===== config.mk =====
export PLATFORM = ihp-sg13g2
export DESIGN_NAME = io_bus_ctrl
export DESIGN_NICKNAME = d
export VERILOG_FILES = /design/src/rtl/bus_pkg.sv /design/src/rtl/io_read_mux.sv /design/src/rtl/io_bus_ctrl.sv
export SDC_FILE = /design/constraint.sdc
export NUM_CORES = 1
export LEC_CHECK = 0
export BUFFER_PORTS_ARGS = -buffer_cell sg13g2_buf_2
export CORE_UTILIZATION = 50
export CTS_BUF_LIST = sg13g2_buf_16
export DETAILED_ROUTE_END_ITERATION = 16
export GPL_TIMING_DRIVEN = 0
export PLACE_DENSITY = 0.92
export REMOVE_ABC_BUFFERS = 1
export SLEW_MARGIN = 20
export SYNTH_ARGS = -nofsm -noshare
export SYNTH_HDL_FRONTEND = slang
export SYNTH_SLANG_ARGS = --single-unit

===== constraint.sdc =====
create_clock -name clock -period 2.4 [get_ports clock]
set_input_delay 0.24 -clock clock [delete_from_list [all_inputs] [get_ports clock]]
set_output_delay 0.24 -clock clock [all_outputs]
set_load 0.005 [all_outputs]

===== src/rtl/bus_pkg.sv =====
// Shared definitions for the IO-class bus controller: defaults, FSM states
// and the register index of each IO peripheral.
package bus_pkg;

  localparam int unsigned NUM_DEV_DEFAULT    = 13;
  localparam int unsigned WAIT_WIDTH_DEFAULT = 4;
  localparam int unsigned TIMEOUT_DEFAULT    = 64;
  localparam logic [7:0]  IO_CLASS_DEFAULT   = 8'h0f;

  // Every device answers with zero minimum wait states unless overridden.
  localparam logic [NUM_DEV_DEFAULT*WAIT_WIDTH_DEFAULT-1:0] DEV_WAIT_DEFAULT = '0;

  // Register index field is address[7:2], so at most 64 devices.
  localparam int unsigned MAX_DEV = 64;
  localparam int unsigned IDX_W   = 6;

  typedef enum logic [1:0] {
    ST_IDLE = 2'd0,
    ST_WAIT = 2'd1,
    ST_DONE = 2'd2
  } bus_state_e;

  // Register index of each IO peripheral (address[7:2]).
  localparam int unsigned DEV_LED              = 0;
  localparam int unsigned DEV_PS2_STATUS       = 1;
  localparam int unsigned DEV_PS2_SCANCODE     = 2;
  localparam int unsigned DEV_TONEGEN_DURATION = 3;
  localparam int unsigned DEV_TONEGEN_PERIOD   = 4;
  localparam int unsigned DEV_I2C_CTRL         = 5;
  localparam int unsigned DEV_I2C_STATUS       = 6;
  localparam int unsigned DEV_I2C_TX           = 7;
  localparam int unsigned DEV_I2C_RX           = 8;
  localparam int unsigned DEV_UART_CTRL        = 9;
  localparam int unsigned DEV_UART_STATUS      = 10;
  localparam int unsigned DEV_UART_BAUD        = 11;
  localparam int unsigned DEV_UART_DATA        = 12;

endpackage


===== src/rtl/io_read_mux.sv =====
// Combinational NUM_DEV:1 read-data select. Indices at or above NUM_DEV
// return zero so the select never reads outside the packed bus.
module io_read_mux
  import bus_pkg::*;
#(
  parameter int unsigned NUM_DEV = NUM_DEV_DEFAULT
) (
  input  logic [IDX_W-1:0]      sel,
  input  logic [32*NUM_DEV-1:0] dev_data,
  output logic [31:0]           rd_data
);

  logic [31:0] word_tbl [MAX_DEV];

  // Unpack the device bus into a full 64-entry table, zero-padded.
  for (genvar gi = 0; gi < MAX_DEV; gi++) begin : g_word
    if (gi < NUM_DEV) begin : g_dev
      assign word_tbl[gi] = dev_data[32*gi +: 32];
    end else begin : g_pad
      assign word_tbl[gi] = '0;
    end
  end

  assign rd_data = word_tbl[sel];

endmodule


===== src/rtl/io_bus_ctrl.sv =====
// IO-class bus controller: decodes the register index into one-hot device
// selects, stretches each access by a per-device wait count plus the device
// ready handshake, returns registered read data with a one-cycle ack and
// flags unmapped registers or hung devices with bus_error.
module io_bus_ctrl
  import bus_pkg::*;
#(
  parameter int unsigned                    NUM_DEV    = NUM_DEV_DEFAULT,
  parameter logic [7:0]                     IO_CLASS   = IO_CLASS_DEFAULT,
  parameter int unsigned                    WAIT_WIDTH = WAIT_WIDTH_DEFAULT,
  parameter logic [NUM_DEV*WAIT_WIDTH-1:0]  DEV_WAIT   = DEV_WAIT_DEFAULT,
  parameter int unsigned                    TIMEOUT    = TIMEOUT_DEFAULT
) (
  input  logic                  clock,
  input  logic                  reset,
  input  logic [29:0]           address,
  input  logic                  req,
  input  logic                  write,
  input  logic [NUM_DEV-1:0]    dev_ready,
  input  logic [32*NUM_DEV-1:0] dev_data,
  output logic [NUM_DEV-1:0]    dev_cs,
  output logic                  dev_write,
  output logic                  busy,
  output logic                  ack,
  output logic [31:0]           data_in,
  output logic                  bus_error
);

  localparam int unsigned     TO_W        = (TIMEOUT > 1) ? $clog2(TIMEOUT) : 1;
  localparam logic [TO_W-1:0] TO_LAST     = TO_W'(TIMEOUT - 1);
  localparam logic [IDX_W:0]  NUM_DEV_EXT = (IDX_W+1)'(NUM_DEV);

  // address is the word address [31:2]: class is byte bits [31:24],
  // register index is byte bits [7:2]; the bits between are don't-care.
  logic [7:0]       req_class;
  logic [IDX_W-1:0] req_idx;
  logic             req_mapped;
  logic             addr_unused;

  assign req_class   = address[29:22];
  assign req_idx     = address[IDX_W-1:0];
  assign req_mapped  = ({1'b0, req_idx} < NUM_DEV_EXT);
  assign addr_unused = ^address[21:IDX_W];

  // Per-index views padded to 64 entries so any 6-bit index is in range.
  logic [MAX_DEV-1:0]    ready_ext;
  logic [WAIT_WIDTH-1:0] wait_tbl [MAX_DEV];
  logic [NUM_DEV-1:0]    req_onehot;

  for (genvar gi = 0; gi < MAX_DEV; gi++) begin : g_tbl
    if (gi < NUM_DEV) begin : g_dev
      assign ready_ext[gi] = dev_ready[gi];
      assign wait_tbl[gi]  = DEV_WAIT[gi*WAIT_WIDTH +: WAIT_WIDTH];
    end else begin : g_pad
      assign ready_ext[gi] = 1'b0;
      assign wait_tbl[gi]  = '0;
    end
  end

  for (genvar gi = 0; gi < NUM_DEV; gi++) begin : g_dec
    assign req_onehot[gi] = (req_idx == IDX_W'(gi));
  end

  bus_state_e            state_q, state_d;
  logic [IDX_W-1:0]      idx_q, idx_d;
  logic [NUM_DEV-1:0]    dev_cs_q, dev_cs_d;
  logic                  dev_write_q, dev_write_d;
  logic [WAIT_WIDTH-1:0] wait_cnt_q, wait_cnt_d;
  logic [TO_W-1:0]       to_cnt_q, to_cnt_d;
  logic                  busy_q, busy_d;
  logic                  ack_q, ack_d;
  logic                  bus_error_q, bus_error_d;
  logic [31:0]           data_in_q, data_in_d;
  logic [31:0]           mux_data;
  logic                  complete;

  io_read_mux #(
    .NUM_DEV (NUM_DEV)
  ) u_read_mux (
    .sel      (idx_q),
    .dev_data (dev_data),
    .rd_data  (mux_data)
  );

  // The selected device is finished once its wait states are used up and it
  // reports ready; this beats the timeout when both happen together.
  assign complete = (wait_cnt_q == '0) && ready_ext[idx_q];

  // Next-state and registered-output computation for the access FSM.
  always_comb begin
    state_d     = state_q;
    idx_d       = idx_q;
    dev_cs_d    = dev_cs_q;
    dev_write_d = dev_write_q;
    wait_cnt_d  = wait_cnt_q;
    to_cnt_d    = to_cnt_q;
    data_in_d   = data_in_q;
    ack_d       = 1'b0;
    bus_error_d = 1'b0;

    case (state_q)
      ST_IDLE: begin
        if (req && (req_class == IO_CLASS)) begin
          if (req_mapped) begin
            idx_d       = req_idx;
            dev_cs_d    = req_onehot;
            dev_write_d = write;
            wait_cnt_d  = wait_tbl[req_idx];
            to_cnt_d    = '0;
            state_d     = ST_WAIT;
          end else begin
            ack_d       = 1'b1;
            bus_error_d = 1'b1;
            data_in_d   = '0;
            state_d     = ST_DONE;
          end
        end
      end

      ST_WAIT: begin
        if (complete) begin
          ack_d       = 1'b1;
          data_in_d   = dev_write_q ? 32'h0 : mux_data;
          dev_cs_d    = '0;
          dev_write_d = 1'b0;
          state_d     = ST_DONE;
        end else begin
          if (wait_cnt_q != '0) begin
            wait_cnt_d = wait_cnt_q - WAIT_WIDTH'(1);
          end
          to_cnt_d = to_cnt_q + TO_W'(1);
          if (to_cnt_q == TO_LAST) begin
            ack_d       = 1'b1;
            bus_error_d = 1'b1;
            data_in_d   = '0;
            dev_cs_d    = '0;
            dev_write_d = 1'b0;
            state_d     = ST_DONE;
          end
        end
      end

      ST_DONE: begin
        state_d = ST_IDLE;
      end

      default: begin
        state_d = ST_IDLE;
      end
    endcase

    busy_d = (state_d != ST_IDLE);
  end

  // State and output registers with synchronous reset.
  always_ff @(posedge clock) begin
    if (reset) begin
      state_q     <= ST_IDLE;
      idx_q       <= '0;
      dev_cs_q    <= '0;
      dev_write_q <= 1'b0;
      wait_cnt_q  <= '0;
      to_cnt_q    <= '0;
      busy_q      <= 1'b0;
      ack_q       <= 1'b0;
      bus_error_q <= 1'b0;
      data_in_q   <= '0;
    end else begin
      state_q     <= state_d;
      idx_q       <= idx_d;
      dev_cs_q    <= dev_cs_d;
      dev_write_q <= dev_write_d;
      wait_cnt_q  <= wait_cnt_d;
      to_cnt_q    <= to_cnt_d;
      busy_q      <= busy_d;
      ack_q       <= ack_d;
      bus_error_q <= bus_error_d;
      data_in_q   <= data_in_d;
    end
  end

  assign dev_cs    = dev_cs_q;
  assign dev_write = dev_write_q;
  assign busy      = busy_q;
  assign ack       = ack_q;
  assign bus_error = bus_error_q;
  assign data_in   = data_in_q;

endmodule


===== ihp-sg13g2_excerpts/config.mk =====
# Some lines of ihp-sg13g2/config.mk
# The design's config.mk overrides what is set with ?=.
export DONT_USE_CELLS += \
sg13g2_lgcp_1 \
sg13g2_sighold \
sg13g2_slgcp_1 \
sg13g2_dfrbp_2
export IO_PLACER_V ?= Metal2
export IO_PLACER_H ?= Metal3
export CORE_MARGIN ?= 17.5
export PLACE_DENSITY ?= 0.65
export MIN_ROUTING_LAYER    ?= Metal2
export MAX_ROUTING_LAYER    ?= Metal5

===== ihp-sg13g2_excerpts/tech.lef =====
# Some lines of ihp-sg13g2/lef/sg13g2_tech.lef
LAYER Metal1
  TYPE ROUTING ;
  DIRECTION HORIZONTAL ;
  PITCH 0.42 ;
  WIDTH 0.16 ;
END Metal1
LAYER Metal2
  TYPE ROUTING ;
  DIRECTION VERTICAL ;
  PITCH 0.48 ;
  WIDTH 0.20 ;
END Metal2
LAYER Metal3
  TYPE ROUTING ;
  DIRECTION HORIZONTAL ;
  PITCH 0.42 ;
  WIDTH 0.20 ;
END Metal3
LAYER Metal4
  TYPE ROUTING ;
  DIRECTION VERTICAL ;
  PITCH 0.48 ;
  WIDTH 0.20 ;
END Metal4
LAYER Metal5
  TYPE ROUTING ;
  DIRECTION HORIZONTAL ;
  PITCH 0.42 ;
  WIDTH 0.20 ;
END Metal5
# Some lines of ihp-sg13g2/lef/sg13g2_stdcell.lef
SITE CoreSite
  CLASS CORE ;
  SIZE 0.48 BY 3.78 ;
END CoreSite

===== ihp-sg13g2_excerpts/setRC.tcl =====
# Some lines of ihp-sg13g2/setRC.tcl
# kohm/um and pF/um, for estimates until the routed wires are extracted.
set_layer_rc -layer Metal2 -resistance 2.53519E-03 -capacitance 1.69121E-04
set_layer_rc -layer Metal3 -resistance 1.54329E-03 -capacitance 1.82832E-04
set_layer_rc -layer Metal4 -resistance 6.31424E-04 -capacitance 1.66454E-04
set_layer_rc -layer Metal5 -resistance 6.84051E-04 -capacitance 8.57431E-05
set_wire_rc -signal -resistance 2.07259E-03 -capacitance 1.73072E-04
set_wire_rc -clock -resistance 2.48603E-03 -capacitance 1.44812E-04

===== ihp-sg13g2_excerpts/cells.lib =====
/* Parts of the Liberty data used for synthesis and timing (excerpt, values as in the source).
   Cells: for some kinds of gate, the type with the most total area after synthesis of the first
   run. Some cells of the worst setup path after layout of the first run are included. Delay tables
   are given for some arcs of that path, cut to the rows and columns near its slews and loads. Of an
   arc's conditions, only those that set its delay on the path are kept. Other cells, attributes and
   tables are omitted. */
/* ihp-sg13g2/lib/sg13g2_stdcell_typ_1p20V_25C.lib */
library (sg13g2_stdcell_typ_1p20V_25C) {
  delay_model : table_lookup;
  capacitive_load_unit (1,pf);
  leakage_power_unit : "1pW";
  time_unit : "1ns";
  voltage_unit : "1V";
  nom_temperature : 25;
  nom_voltage : 1.2;
  operating_conditions (sg13g2_stdcell_typ_1p20V_25C) {
    process : 1;
    temperature : 25;
    voltage : 1.2;
  }
  lu_table_template (TIMING_DELAY_7x7ds1) {
    variable_1 : input_net_transition;
    variable_2 : total_output_net_capacitance;
  }
  cell (sg13g2_a21oi_1) {
    area : 9.072;
    cell_leakage_power : 114.477;
    pin (Y) {
      direction : "output";
      function : "!((A1*A2)+B1)";
      timing () {
        related_pin : "A2";
        timing_sense : negative_unate;
        timing_type : combinational;
        cell_rise (TIMING_DELAY_7x7ds1) {
          index_1 ("0.0186, 0.0966");
          index_2 ("0.001, 0.0234");
          values ( \
            "0.0549455, 0.186451", \
            "0.0831245, 0.219637" \
          );
        }
      }
    }
    pin (A1) {
      direction : "input";
      capacitance : 0.00301392;
    }
    pin (A2) {
      direction : "input";
      capacitance : 0.00304949;
    }
    pin (B1) {
      direction : "input";
      capacitance : 0.00287829;
    }
  }
  cell (sg13g2_buf_1) {
    area : 7.2576;
    pin (X) {
      direction : "output";
      function : "A";
      timing () {
        related_pin : "A";
        timing_sense : positive_unate;
        timing_type : combinational;
        cell_rise (TIMING_DELAY_7x7ds1) {
          index_1 ("0.174, 0.3294");
          index_2 ("0.039, 0.0648, 0.108");
          values ( \
            "0.214343, 0.286279, 0.406452", \
            "0.246186, 0.317797, 0.437829" \
          );
        }
      }
    }
    pin (A) {
      direction : "input";
      capacitance : 0.00226339;
    }
  }
  cell (sg13g2_buf_2) {
    area : 9.072;
    pin (X) {
      direction : "output";
      function : "A";
      timing () {
        related_pin : "A";
        timing_sense : positive_unate;
        timing_type : combinational;
        cell_rise (TIMING_DELAY_7x7ds1) {
          index_1 ("0.0966, 0.174, 0.3294");
          index_2 ("0.0468, 0.078, 0.1296");
          values ( \
            "0.164723, 0.20844, 0.280341", \
            "0.190429, 0.234213, 0.306203", \
            "0.229717, 0.272788, 0.344359" \
          );
        }
      }
    }
    pin (A) {
      direction : "input";
      capacitance : 0.00261926;
    }
  }
  cell (sg13g2_dfrbpq_1) {
    area : 48.9888;
    cell_leakage_power : 510.516;
    pin (Q) {
      direction : "output";
      function : "IQ";
    }
    pin (CLK) {
      direction : "input";
      capacitance : 0.00276968;
    }
    pin (D) {
      direction : "input";
      capacitance : 0.00141962;
    }
    pin (RESET_B) {
      direction : "input";
      capacitance : 0.00508666;
    }
    ff (IQ,IQN) {
      clear : "RESET_B'";
      clocked_on : "CLK";
      next_state : "D";
    }
  }
  cell (sg13g2_dfrbpq_2) {
    area : 50.8032;
    pin (Q) {
      direction : "output";
      function : "IQ";
      timing () {
        related_pin : "CLK";
        timing_sense : non_unate;
        timing_type : rising_edge;
        cell_rise (TIMING_DELAY_7x7ds1) {
          index_1 ("0.0186, 0.0966");
          index_2 ("0.001, 0.0468, 0.078");
          values ( \
            "0.167479, 0.239245, 0.282804", \
            "0.205028, 0.276785, 0.320311" \
          );
        }
      }
    }
    pin (CLK) {
      direction : "input";
      capacitance : 0.00277906;
    }
    pin (D) {
      direction : "input";
      capacitance : 0.00142328;
    }
    pin (RESET_B) {
      direction : "input";
      capacitance : 0.00513072;
    }
    ff (IQ,IQN) {
      clear : "RESET_B'";
      clocked_on : "CLK";
      next_state : "D";
    }
  }
  cell (sg13g2_mux4_1) {
    area : 38.1024;
    cell_leakage_power : 464.975;
    pin (X) {
      direction : "output";
      function : "(A0*(!S0*!S1))+(A1*(S0*!S1))+(A2*(!S0*S1))+(A3*(S0*S1))";
      timing () {
        related_pin : "S0";
        timing_sense : negative_unate;
        timing_type : combinational;
        when : "(A2 * !A3 * S1)";
        cell_fall (TIMING_DELAY_7x7ds1) {
          index_1 ("0.174, 0.3294");
          index_2 ("0.001, 0.0234, 0.039");
          values ( \
            "0.259685, 0.3404, 0.380296", \
            "0.296848, 0.377372, 0.417106" \
          );
        }
      }
    }
    pin (A0) {
      direction : "input";
      capacitance : 0.0027824;
    }
    pin (A1) {
      direction : "input";
      capacitance : 0.00275974;
    }
    pin (A2) {
      direction : "input";
      capacitance : 0.00278105;
    }
    pin (A3) {
      direction : "input";
      capacitance : 0.00284281;
    }
    pin (S0) {
      direction : "input";
      capacitance : 0.00824878;
    }
    pin (S1) {
      direction : "input";
      capacitance : 0.00501805;
    }
  }
  cell (sg13g2_o21ai_1) {
    area : 9.072;
    pin (Y) {
      direction : "output";
      function : "!((A1+A2)*B1)";
      timing () {
        related_pin : "A2";
        timing_sense : negative_unate;
        timing_type : combinational;
        cell_fall (TIMING_DELAY_7x7ds1) {
          index_1 ("0.0966, 0.174");
          index_2 ("0.001, 0.0234");
          values ( \
            "0.0625656, 0.168741", \
            "0.0752713, 0.197652" \
          );
        }
      }
    }
    pin (A1) {
      direction : "input";
      capacitance : 0.00337155;
    }
    pin (A2) {
      direction : "input";
      capacitance : 0.0033406;
    }
    pin (B1) {
      direction : "input";
      capacitance : 0.00320963;
    }
  }
}

### The excerpt's cells in the synthesized netlist of the first run

Cells by type:

| library cell | number | area of all instances (µm²) |
|---|---|---|
| mux4_1 | 98 | 3734.0 |
| dfrbpq_1 | 67 | 3282.2 |
| a21oi_1 | 97 | 880.0 |
| buf_1 | 52 | 377.4 |
| o21ai_1 | 35 | 317.5 |
| buf_2 | 23 | 208.7 |
| other types (26) | 392 | 4059.3 |
| all cells | 764 | 12859.1 |

### Worst setup path after layout of the first run, arc by arc

Extracted parasitics: loads include the wires, and delays are computed at the effective capacitance, not at the whole load.

| launch | value |
|---|---|
| kind | flip-flop to flip-flop |
| clock arrival at the launching flip-flop | 0.2136 ns |

Arc by arc:

| library cell | arc | transitions | wire delay to the input (ns) | input slew (ns) | fanout | output load (pF) | arc delay (ns) | arrival at the output (ns) |
|---|---|---|---|---|---|---|---|---|
| dfrbpq_2 | CLK to Q | rise to rise | 0.0000 | 0.0232 | 6 | 0.0656 | 0.2668 | 0.4804 |
| buf_2 | A to X | rise to rise | 0.0021 | 0.1395 | 8 | 0.1051 | 0.2589 | 0.7415 |
| buf_1 | A to X | rise to rise | 0.0018 | 0.2192 | 7 | 0.0766 | 0.3277 | 1.0710 |
| buf_2 | A to X | rise to rise | 0.0006 | 0.3153 | 8 | 0.0950 | 0.2912 | 1.3629 |
| buf_2 | A to X | rise to rise | 0.0030 | 0.2000 | 8 | 0.1062 | 0.2794 | 1.6453 |
| mux4_1 | S0 to X | rise to fall | 0.0009 | 0.2217 | 1 | 0.0132 | 0.3150 | 1.9613 |
| mux2_1 | A1 to X | fall to fall | 0.0003 | 0.0723 | 1 | 0.0064 | 0.1369 | 2.0984 |
| a21oi_1 | A2 to Y | fall to rise | 0.0001 | 0.0442 | 1 | 0.0114 | 0.1259 | 2.2244 |
| o21ai_1 | A2 to Y | rise to fall | 0.0002 | 0.1194 | 1 | 0.0024 | 0.0733 | 2.2980 |

| at the end point | value |
|---|---|
| arrival | 2.2980 ns |
| data required time | 2.4868 ns |
| slack | 0.1888 ns |

==> run_results.csv, run 1 <==
group,metric,value,unit
sta,fmax,452,MHz
route,first_iter_violations,1192,
floorplan,std_cell_rows,42,
logic_synthesis,ys_ff_latch,67,
layout,area_delta_synth_final,45.8,%
floorplan,well_tap_count,0,
floorplan,boundaryPins,512,
clocking,clk_latency,220,ps
logic_synthesis,synth_top_cell_area_share,29.0,%
layout,register_area,3280,um2
floorplan,core-area,25400,um2
layout,fin_nets,1839,
floorplan,start_util,50.7,%
worst_setup_path,path_max_fanout,8,
grt,globalRouteTotalUtil,18.5,%
logic_synthesis,syn_area_per_cell,16.8,um2
worst_setup_path,cp_data_required_time,2490,ps
sta,period_needed,2210,ps
clocking,cts_max_path_buffers,2,
layout,diodes,0,
route,routed.top_layer,"Metal5",
layout,multiInputGateArea,8650,um2
layout,postLayoutCellArea,18700,um2
logic_synthesis,synth-seq-area-share,25.5,%
worst_setup_path,end_kind,"register",
clocking,cts-buffers-inserted,17,
power,power.leakage,566,nW
layout,drive_above_1_share,38.7,%
grt,first_global_vias,9230,
hold_path,hold_path_class,"in2reg",
logic_synthesis,yosysWarnings,1,
grt,grt_pass1_wl,78100,um
sta,hold_viol,0,
logic_synthesis,synth_cell_types,32,
route,metal3_length,22900,um
route,ant_nets,0,
power,power_density,184,nW/um2
route,wl_per_cell,39.5,um
power,vdd_ir_drop_max,8.23,mV
route,drt_wl_total,54800,um
route,via_count,9358,
run_status,status,"complete, but fails checks",
logic_synthesis,synth_common_cells,"mux4_1, a21oi_1, nor3_1, dfrbpq_1, buf_1",
power,power.total,3.44,mW
clocking,cts.sinks,67,
clocking,cts_setup_buffers,0,
run_status,violations,"fanout limit",
clocking,cts_root_buffer,"buf_16",
sta,setup_violations,0,
layout,num-fill-cells,1114,
route,via_per_inst,6.75,
clocking,hold_buffers,0,
worst_setup_path,crit_arrival,2300,ps
sta,worstMarginPinSlew,425,ps
clocking,clk_pin_slew,20,ps
clocking,cts.repair.resized,12,
sta,maxSlewViolCount,0,
placement,placed_cell_area,17900,um2
sta,drv_fanout,1,
placement,gp_congestion,0.746,
floorplan,die_w,195,um
route,drt-metal2-wl,25900,um
sta,period_share,92.1,%
sta,rsz0062_at_grt,"false",
worst_setup_path,cp-start-kind,"register",
floorplan,die-area,38200,um2
sta,fin_skew,9.79,ps
placement,portBuffers,495,
placement,hpwl,47900,um
logic_synthesis,synthTopCellsByArea,"mux4_1, dfrbpq_1, a21oi_1",
logic_synthesis,post-synth-top-count-cell,"mux4_1",
route,first_pass_iters,5,
sta,max_slew_margin,83.0,%
floorplan,dieHeight,195,um
logic_synthesis,synth_area,12900,um2
logic_synthesis,synth_cells,764,
clocking,tritoncts,"built",
grt,grt_max_degree,17,
route,post-route-drc-count,0,
grt,grt_overflow,0,
grt,antenna_found_initial,0,
worst_setup_path,critical_path_class,"reg2reg",
logic_synthesis,synthFlopType,"dfrbpq_1",
logic_synthesis,yosysTopAreaCell,"mux4_1",
clocking,htree_levels,4,
run,max_cap_violations,0,
route,wl_metal4,5930,um
==> sequential cells by signal, summed over array words and instances, names as in the netlist, 2 cells and up <==
register / cells
data_in: 32
dev_cs: 13
idx_q: 6
to_cnt_q: 6
wait_cnt_q: 4
state_q: 2
==> worst max-delay path, cell delays in order (launching register included) <==
cell	delay, ps
dfrbpq_2	270
buf_2	260
buf_1	330
buf_2	290
buf_2	280
mux4_1	320
mux2_1	140
a21oi_1	130
o21ai_1	70
==> final timing paths <==
check | startpoint | end | slack (ps) | cells past startpoint
worst max-delay path | idx_q[2] | data_in[28] | 190 | 8
worst min-delay path | address[2] | idx_q[2] | 240 | 3
worst max register to register | idx_q[2] | data_in[28] | 190 | 8
worst min register to register | idx_q[5] | idx_q[5] | 280 | 1
==> layer usage <==
metal	vias up	GRT usage [%]
Metal1	4241	-
Metal4	22	3.31
Metal2	4390	46.1
Metal5	-	0.00908
Metal3	705	27.3
==> kinds of logic after synthesis <==
family                 Yosys count  synth area share [%]
muxes                          136                  34.4
AOI/OAI and AO/OA              171                  12.7
and+or+nand+nor                287                  20.1
other                            1                0.0564
buffers and inverters          102                  7.20
DFF                             67                  25.5
==> stage by stage <==
stage | setup WS, ps | TNS, ps | hold slack (ps) | util [%] | cells
2_1_floorplan | -2070 | -97840 | 255 | - | 738
3_5_place_dp | -666 | -11570 | 277 | 70.4 | 1358
6_report | 189 | 0 | 239 | 73.9 | 1387
4_1_cts | 46.2 | 0 | 207 | 73.8 | 1387
5_1_grt | 26.6 | 0 | 214 | 73.9 | 1387
3_3_place_gp | -3700 | -169960 | 264 | 66.8 | 1233
==> power by group <==
| group | total (mW) | internal [mW] | switching, mW |
|---|---|---|---|
| logic | 0.464 | 0.291 | 0.173 |
| registers | 1.51 | 1.51 | 0.000119 |
| clock network | 1.47 | 1.04 | 0.429 |
==> cell usage in the layout, fill, tap and decap left out, types with 22 or more instances in the layout <==
master,n
mux4_1,98
o21ai_1,35
buf_1,106
a21oi_1,97
inv_1,22
dfrbpq_1,66
nor2_1,45
nor3_1,75
tiehi,67
a22oi_1,35
buf_2,511
nand2_1,32
nand2b_1,41
mux2_1,38
==> final cells by class <==
type                       instances  share of cell area [%]
tie                               67                    2.59
multi-input combinational        594                    46.1
timing repair buffer             619                    29.0
inverter                          10                   0.300
sequential                        67                    17.5
clock buffer                      17                    4.11
clock inverter                    13                   0.377
Power figures use the tool's default switching activity.
==> run 2: changes to the inputs <==
--- a/config.mk
+++ b/config.mk
@@ -5,7 +5,8 @@
 export SDC_FILE = /design/constraint.sdc
 export NUM_CORES = 1
 export LEC_CHECK = 0
-export BUFFER_PORTS_ARGS = -buffer_cell sg13g2_buf_2
+export BUFFER_PORTS_ARGS = -buffer_cell sg13g2_buf_4
+export CORE_ASPECT_RATIO = 0.7
 export CORE_UTILIZATION = 50
 export CTS_BUF_LIST = sg13g2_buf_16
 export DETAILED_ROUTE_END_ITERATION = 16
==> run 2 against run 1 <==
Net effect:
- the run still ends with fanout limit unresolved
- via count decreased by 5.1%
- maximum frequency fell by 3.6%
- utilization is 11 points higher
- routed wire length is 2.7% lower
- flip-flop and latch count unchanged
- register-to-register slack got worse by 80 ps
- clock power about the same
- count of clock-buffer cells in the layout is the same
- critical path depth rose by 5
- combinational power rose by 31%
- final cell count is 0.43% higher
- largest power group unchanged
==> run_results.csv, run 2 (synthesis gave the netlist of run 1 again) <==
group,metric,value,unit
run_status,violations,"fanout limit",
floorplan,core-area,25300,um2
sta,fmax,436,MHz
hold_path,min_path_cells,3,
worst_setup_path,path_max_fanout,8,
sta,fin_skew,6.76,ps
layout,area_delta_synth_final,67.3,%
placement,portBuffers,495,
hold_path,hold_path_class,"in2reg",
worst_setup_path,critical_path_class,"reg2reg",
clocking,cts-buffers-inserted,17,
clocking,cts_root_buffer,"buf_16",
route,wl_metal4,3250,um
floorplan,start_util,50.9,%
power,power_density,167,nW/um2
sta,hold_viol,0,
worst_setup_path,r2r-end,"data_in[1]",
run,max_cap_violations,0,
layout,diodes,0,
route,via_per_inst,6.37,
sta,layout_setup_ws,107,ps
floorplan,std_cell_rows,35,
grt,grt_pass1_wl,75800,um
layout,drive_above_1_share,38.5,%
sta,maxSlewViolCount,0,
power,power.leakage,469,nW
route,drt-metal2-wl,26300,um
hold_path,worstHoldEndpoint,"idx_q[0]",
grt,globalRouteTotalUtil,18.0,%
clocking,clk_latency,210,ps
worst_setup_path,cp_data_required_time,2480,ps
floorplan,die-area,38400,um2
grt,first_global_vias,8919,
placement,gp_congestion,0.723,
sta,max_slew_margin,82.6,%
sta,holdWs,230,ps
worst_setup_path,end_kind,"register",
layout,final_common_cell,"buf_4",
clocking,cts.sinks,67,
power,vdd_ir_drop_max,5.53,mV
worst_setup_path,r2r-start,"idx_q[0]",
route,first_pass_iters,5,
layout,fin_nets,1845,
worst_setup_path,cp-start-kind,"register",
sta,period_needed,2290,ps
worst_setup_path,reg2reg_setup_slack,110,ps
route,post-route-drc-count,0,
route,ant_nets,0,
route,wl_per_cell,38.3,um
floorplan,dieHeight,169,um
route,first_iter_violations,717,
worst_setup_path,crit_arrival,2370,ps
floorplan,boundaryPins,512,
clocking,cts_max_path_buffers,2,
run_status,status,"complete, but fails checks",
route,metal3_length,23800,um
floorplan,die_w,227,um
grt,grt_max_degree,17,
placement,hpwl,46600,um
worst_setup_path,ff2ff_path_depth,13,
sta,drv_fanout,1,
placement,pre_cts_ws,-914,ps
route,drt_wl_total,53400,um
sta,setup_violations,0,
sta,worstMarginPinSlew,437,ps
sta,period_share,95.5,%
route,via_count,8880,
hold_path,min-delay-start,"address[0]",
clocking,htree_levels,4,
grt,grt_overflow,0,
floorplan,well_tap_count,0,
layout,largest_reg_flops,32,
layout,layout_common_cells,"buf_4, buf_1, mux4_1, a21oi_1, nor3_1",
clocking,tritoncts,"built",
clocking,clk_pin_slew,20,ps
grt,antenna_found_initial,0,
## run 2: cell types whose count changed in the layout (fill, tap and decap cells not counted), sizes merged
cell,change
buf,+6
## run 2: layout make-up
cell class | instances | area [um2]
Multi-Input combinational cell | 594 | 8650
Timing Repair Buffer | 625 | 8200
Fill cell | 880 | 3750
Sequential cell | 67 | 3290
Clock buffer | 17 | 771
Tie cell | 67 | 486
Clock inverter | 13 | 70.8
Inverter | 10 | 56.2
## run 2: stage by stage
step	instance area, um2	total power, mW	utilization, %	cells	setup TNS [ps]
floorplan	12500	1.67	-	738	-97840
global placement	19700	2.09	77.8	1233	-182720
detailed placement	20600	2.12	81.6	1365	-32930
CTS	21500	3.59	85.0	1390	0
global route	21500	3.68	85.1	1393	-0.768
finish	21500	3.59	85.1	1393	0
## run 2: routing by layer
| metal | track usage (%) | vias up | share of wire, % |
|---|---|---|---|
| Metal1 | - | 4265 | - |
| Metal2 | 45.2 | 4144 | 49 |
| Metal3 | 27.7 | 465 | 44 |
| Metal4 | 1.17 | 6 | 6.1 |
| Metal5 | 0 | - | 0.13 |
## run 2: power by group
group	switching (mW)	total, mW	internal, mW
logic	0.162	0.609	0.447
clock network	0.432	1.47	1.04
registers	0.000137	1.51	1.51
## run 2: worst max-delay path by stage
| stage | to | startpoint | slack, ps | cells after the start |
|---|---|---|---|---|
| after floorplan | data_in[0] | idx_q[2] | -2070 | 6 |
| after global placement | data_in[27] | idx_q[2] | -3960 | 6 |
| after detailed placement | data_in[17] | idx_q[2] | -910 | 15 |
| after CTS | data_in[20] | idx_q[0] | 4 | 12 |
| after global routing | data_in[18] | idx_q[0] | -0.8 | 13 |
| final | data_in[1] | idx_q[0] | 110 | 13 |
## run 2: what timing repair did
item                       in CTS  in global routing
pin swaps                       1                  2
hold buffers                    0                  0
setup endpoints to repair      56                 22
hold endpoints to repair        0                  0
gates resized for setup        21                  3
setup buffers                   0                  3
## run 2: worst max-delay path: stages (launching register included)
cell,delay [ps]
dfrbpq_2,230
buf_4,160
buf_4,150
buf_1,150
buf_8,130
mux4_1,150
nor3_1,40
or4_2,340
buf_2,170
or4_1,200
buf_4,100
buf_4,100
buf_2,130
o21ai_1,100
==> run 3: changes to the inputs <==
--- a/config.mk
+++ b/config.mk
@@ -12,6 +12,7 @@
 export DETAILED_ROUTE_END_ITERATION = 16
 export GPL_TIMING_DRIVEN = 0
 export PLACE_DENSITY = 0.92
+export RECOVER_POWER = 50
 export REMOVE_ABC_BUFFERS = 1
 export SLEW_MARGIN = 20
 export SYNTH_ARGS = -nofsm -noshare
==> run 3 against run 2 <==
Net effect:
- design area down 0.71%
- critical path type unchanged
- the flow still finishes with violations (fanout limit)
- worst setup slack improved by 26 ps
- via count about the same
- largest cell class unchanged
- global-route usage is the same
- routed wire length is 0.18% higher
- clock power is essentially flat
- utilization fell by 0.60 points
- final cell count is the same
- maximum frequency is 1.2% higher
- sequential share of layout area rose by 0.11 points
- clock skew hardly changed
- sequential power about the same
==> run_results.csv, run 3 (synthesis gave the netlist of run 1 again) <==
group,metric,value,unit
run_status,status,"complete, but fails checks",
run_status,violations,"fanout limit",
floorplan,core-area,25300,um2
clocking,clk_latency,210,ps
power,power.leakage,467,nW
worst_setup_path,end_kind,"register",
sta,period_needed,2270,ps
power,sw_frac_of_total,16.5,%
sta,drv_fanout,1,
run,max_cap_violations,0,
worst_setup_path,cp-start-kind,"register",
power,power_density,168,nW/um2
layout,layout_common_cells,"buf_4, buf_1, mux4_1, a21oi_1, nor3_1",
power,seqPwrFrac,42.2,%
sta,hold_viol,0,
route,metal3_length,23800,um
clocking,hold_buffers,0,
route,drt-metal2-wl,26200,um
floorplan,die_w,227,um
route,routed.top_layer,"Metal5",
layout,drive_above_1_share,34.9,%
worst_setup_path,crit_arrival,2350,ps
placement,gp_congestion,0.723,
grt,antenna_found_initial,0,
route,via_count,8878,
power,p_switching,0.593,mW
power,pwr-share-clk,40.9,%
route,wl_per_cell,38.4,um
layout,fin_cells,1393,
sta,fin_skew,6.62,ps
floorplan,dieHeight,169,um
route,first_iter_violations,660,
route,post-route-drc-count,0,
power,power_frac_comb,17.0,%
grt,grt_pass1_wl,75800,um
route,wl_metal4,3400,um
clocking,tritoncts,"built",
sta,setup_violations,0,
sta,fin_tns_setup,0,ps
floorplan,well_tap_count,0,
floorplan,boundaryPins,512,
grt,globalRouteTotalUtil,18.0,%
floorplan,start_util,50.9,%
hold_path,min-delay-start,"address[0]",
sta,worstMarginPinSlew,435,ps
worst_setup_path,critical_path_class,"reg2reg",
route,drt_wl_total,53500,um
clocking,cts.sinks,67,
worst_setup_path,path_max_fanout,8,
layout,finish.utilization,84.5,%
clocking,cts_root_buffer,"buf_16",
worst_setup_path,r2r-start,"idx_q[0]",
sta,max_slew_margin,82.6,%
worst_setup_path,reg2reg_setup_slack,130,ps
floorplan,die-area,38400,um2
sta,fmax,441,MHz
sta,maxSlewViolCount,0,
grt,grt_overflow,0,
clocking,cts_max_path_buffers,2,
clocking,htree_levels,4,
sta,period_share,94.4,%
grt,grt_max_degree,17,
power,p_int,3.00,mW
grt,first_global_vias,8919,
clocking,cts-buffers-inserted,17,
clocking,clk_pin_slew,20,ps
layout,diodes,0,
layout,final_common_cell,"buf_4",
power,power.total,3.59,mW
layout,fin_nets,1845,
placement,hpwl,46600,um
placement,portBuffers,495,
route,ant_nets,0,
power,vdd_ir_drop_max,9.13,mV
layout,area_delta_synth_final,66.2,%
route,first_pass_iters,5,
layout,largest_reg_flops,32,
floorplan,std_cell_rows,35,
worst_setup_path,cp_data_required_time,2480,ps
hold_path,hold_path_class,"in2reg",
route,via_per_inst,6.37,
placement,dp_cells,1365,
worst_setup_path,crit_start,"idx_q[0]",
[run 3: power groups by stage]
stage	Clock (mW)	Combinational, mW	Sequential, mW
3_3_place_gp	0	0.568	1.53
2_1_floorplan	0	0.144	1.53
4_1_cts	1.47	0.600	1.51
3_5_place_dp	0	0.598	1.53
5_1_grt	1.53	0.639	1.51
6_report	1.47	0.609	1.51
[run 3: layout make-up]
cell class                      count  area (um2)
Clock buffer                       17         771
Timing Repair Buffer              625        8060
Tie cell                           67         486
Fill cell                         899        3910
Clock inverter                     13        70.8
Multi-Input combinational cell    594        8640
Sequential cell                    67        3290
Inverter                           10        56.2
[run 3: worst paths after layout]
check                end  depth (start not counted)
min             idx_q[0]                          3
max reg2reg  data_in[21]                         13
max          data_in[21]                         13
min reg2reg     idx_q[5]                          1
[run 3: stage by stage]
stage / hold WS (ps) / area (um2) / setup WS (ps)
3_5_place_dp: 268 / 20600 / -914
4_1_cts: 212 / 21500 / 3.67
3_3_place_gp: 265 / 19700 / -3960
2_1_floorplan: 255 / 12500 / -2070
5_1_grt: 224 / 21400 / -0.768
6_report: 230 / 21400 / 133
[run 3: timing repair]
item / CTS / global route
setup endpoints to repair: 56 / 22
endpoints found under the hold margin: 0 / 0
pin swaps: 1 / 2
resized for setup: 21 / 3
setup buffers: 0 / 3
[run 3: critical path, cell delays in order (launching register included)]
cell,delay (ps)
dfrbpq_2,230
buf_4,150
buf_4,150
buf_1,150
buf_8,130
mux4_1,150
nor3_1,40
or4_2,330
buf_2,160
or4_1,200
buf_4,100
buf_4,100
buf_2,130
o21ai_1,100
[run 3: per-layer routing]
layer | vias to the layer above | track usage, %
Metal3 | 463 | 27.7
Metal5 | - | 0
Metal2 | 4153 | 45.2
Metal1 | 4260 | -
Metal4 | 2 | 1.17
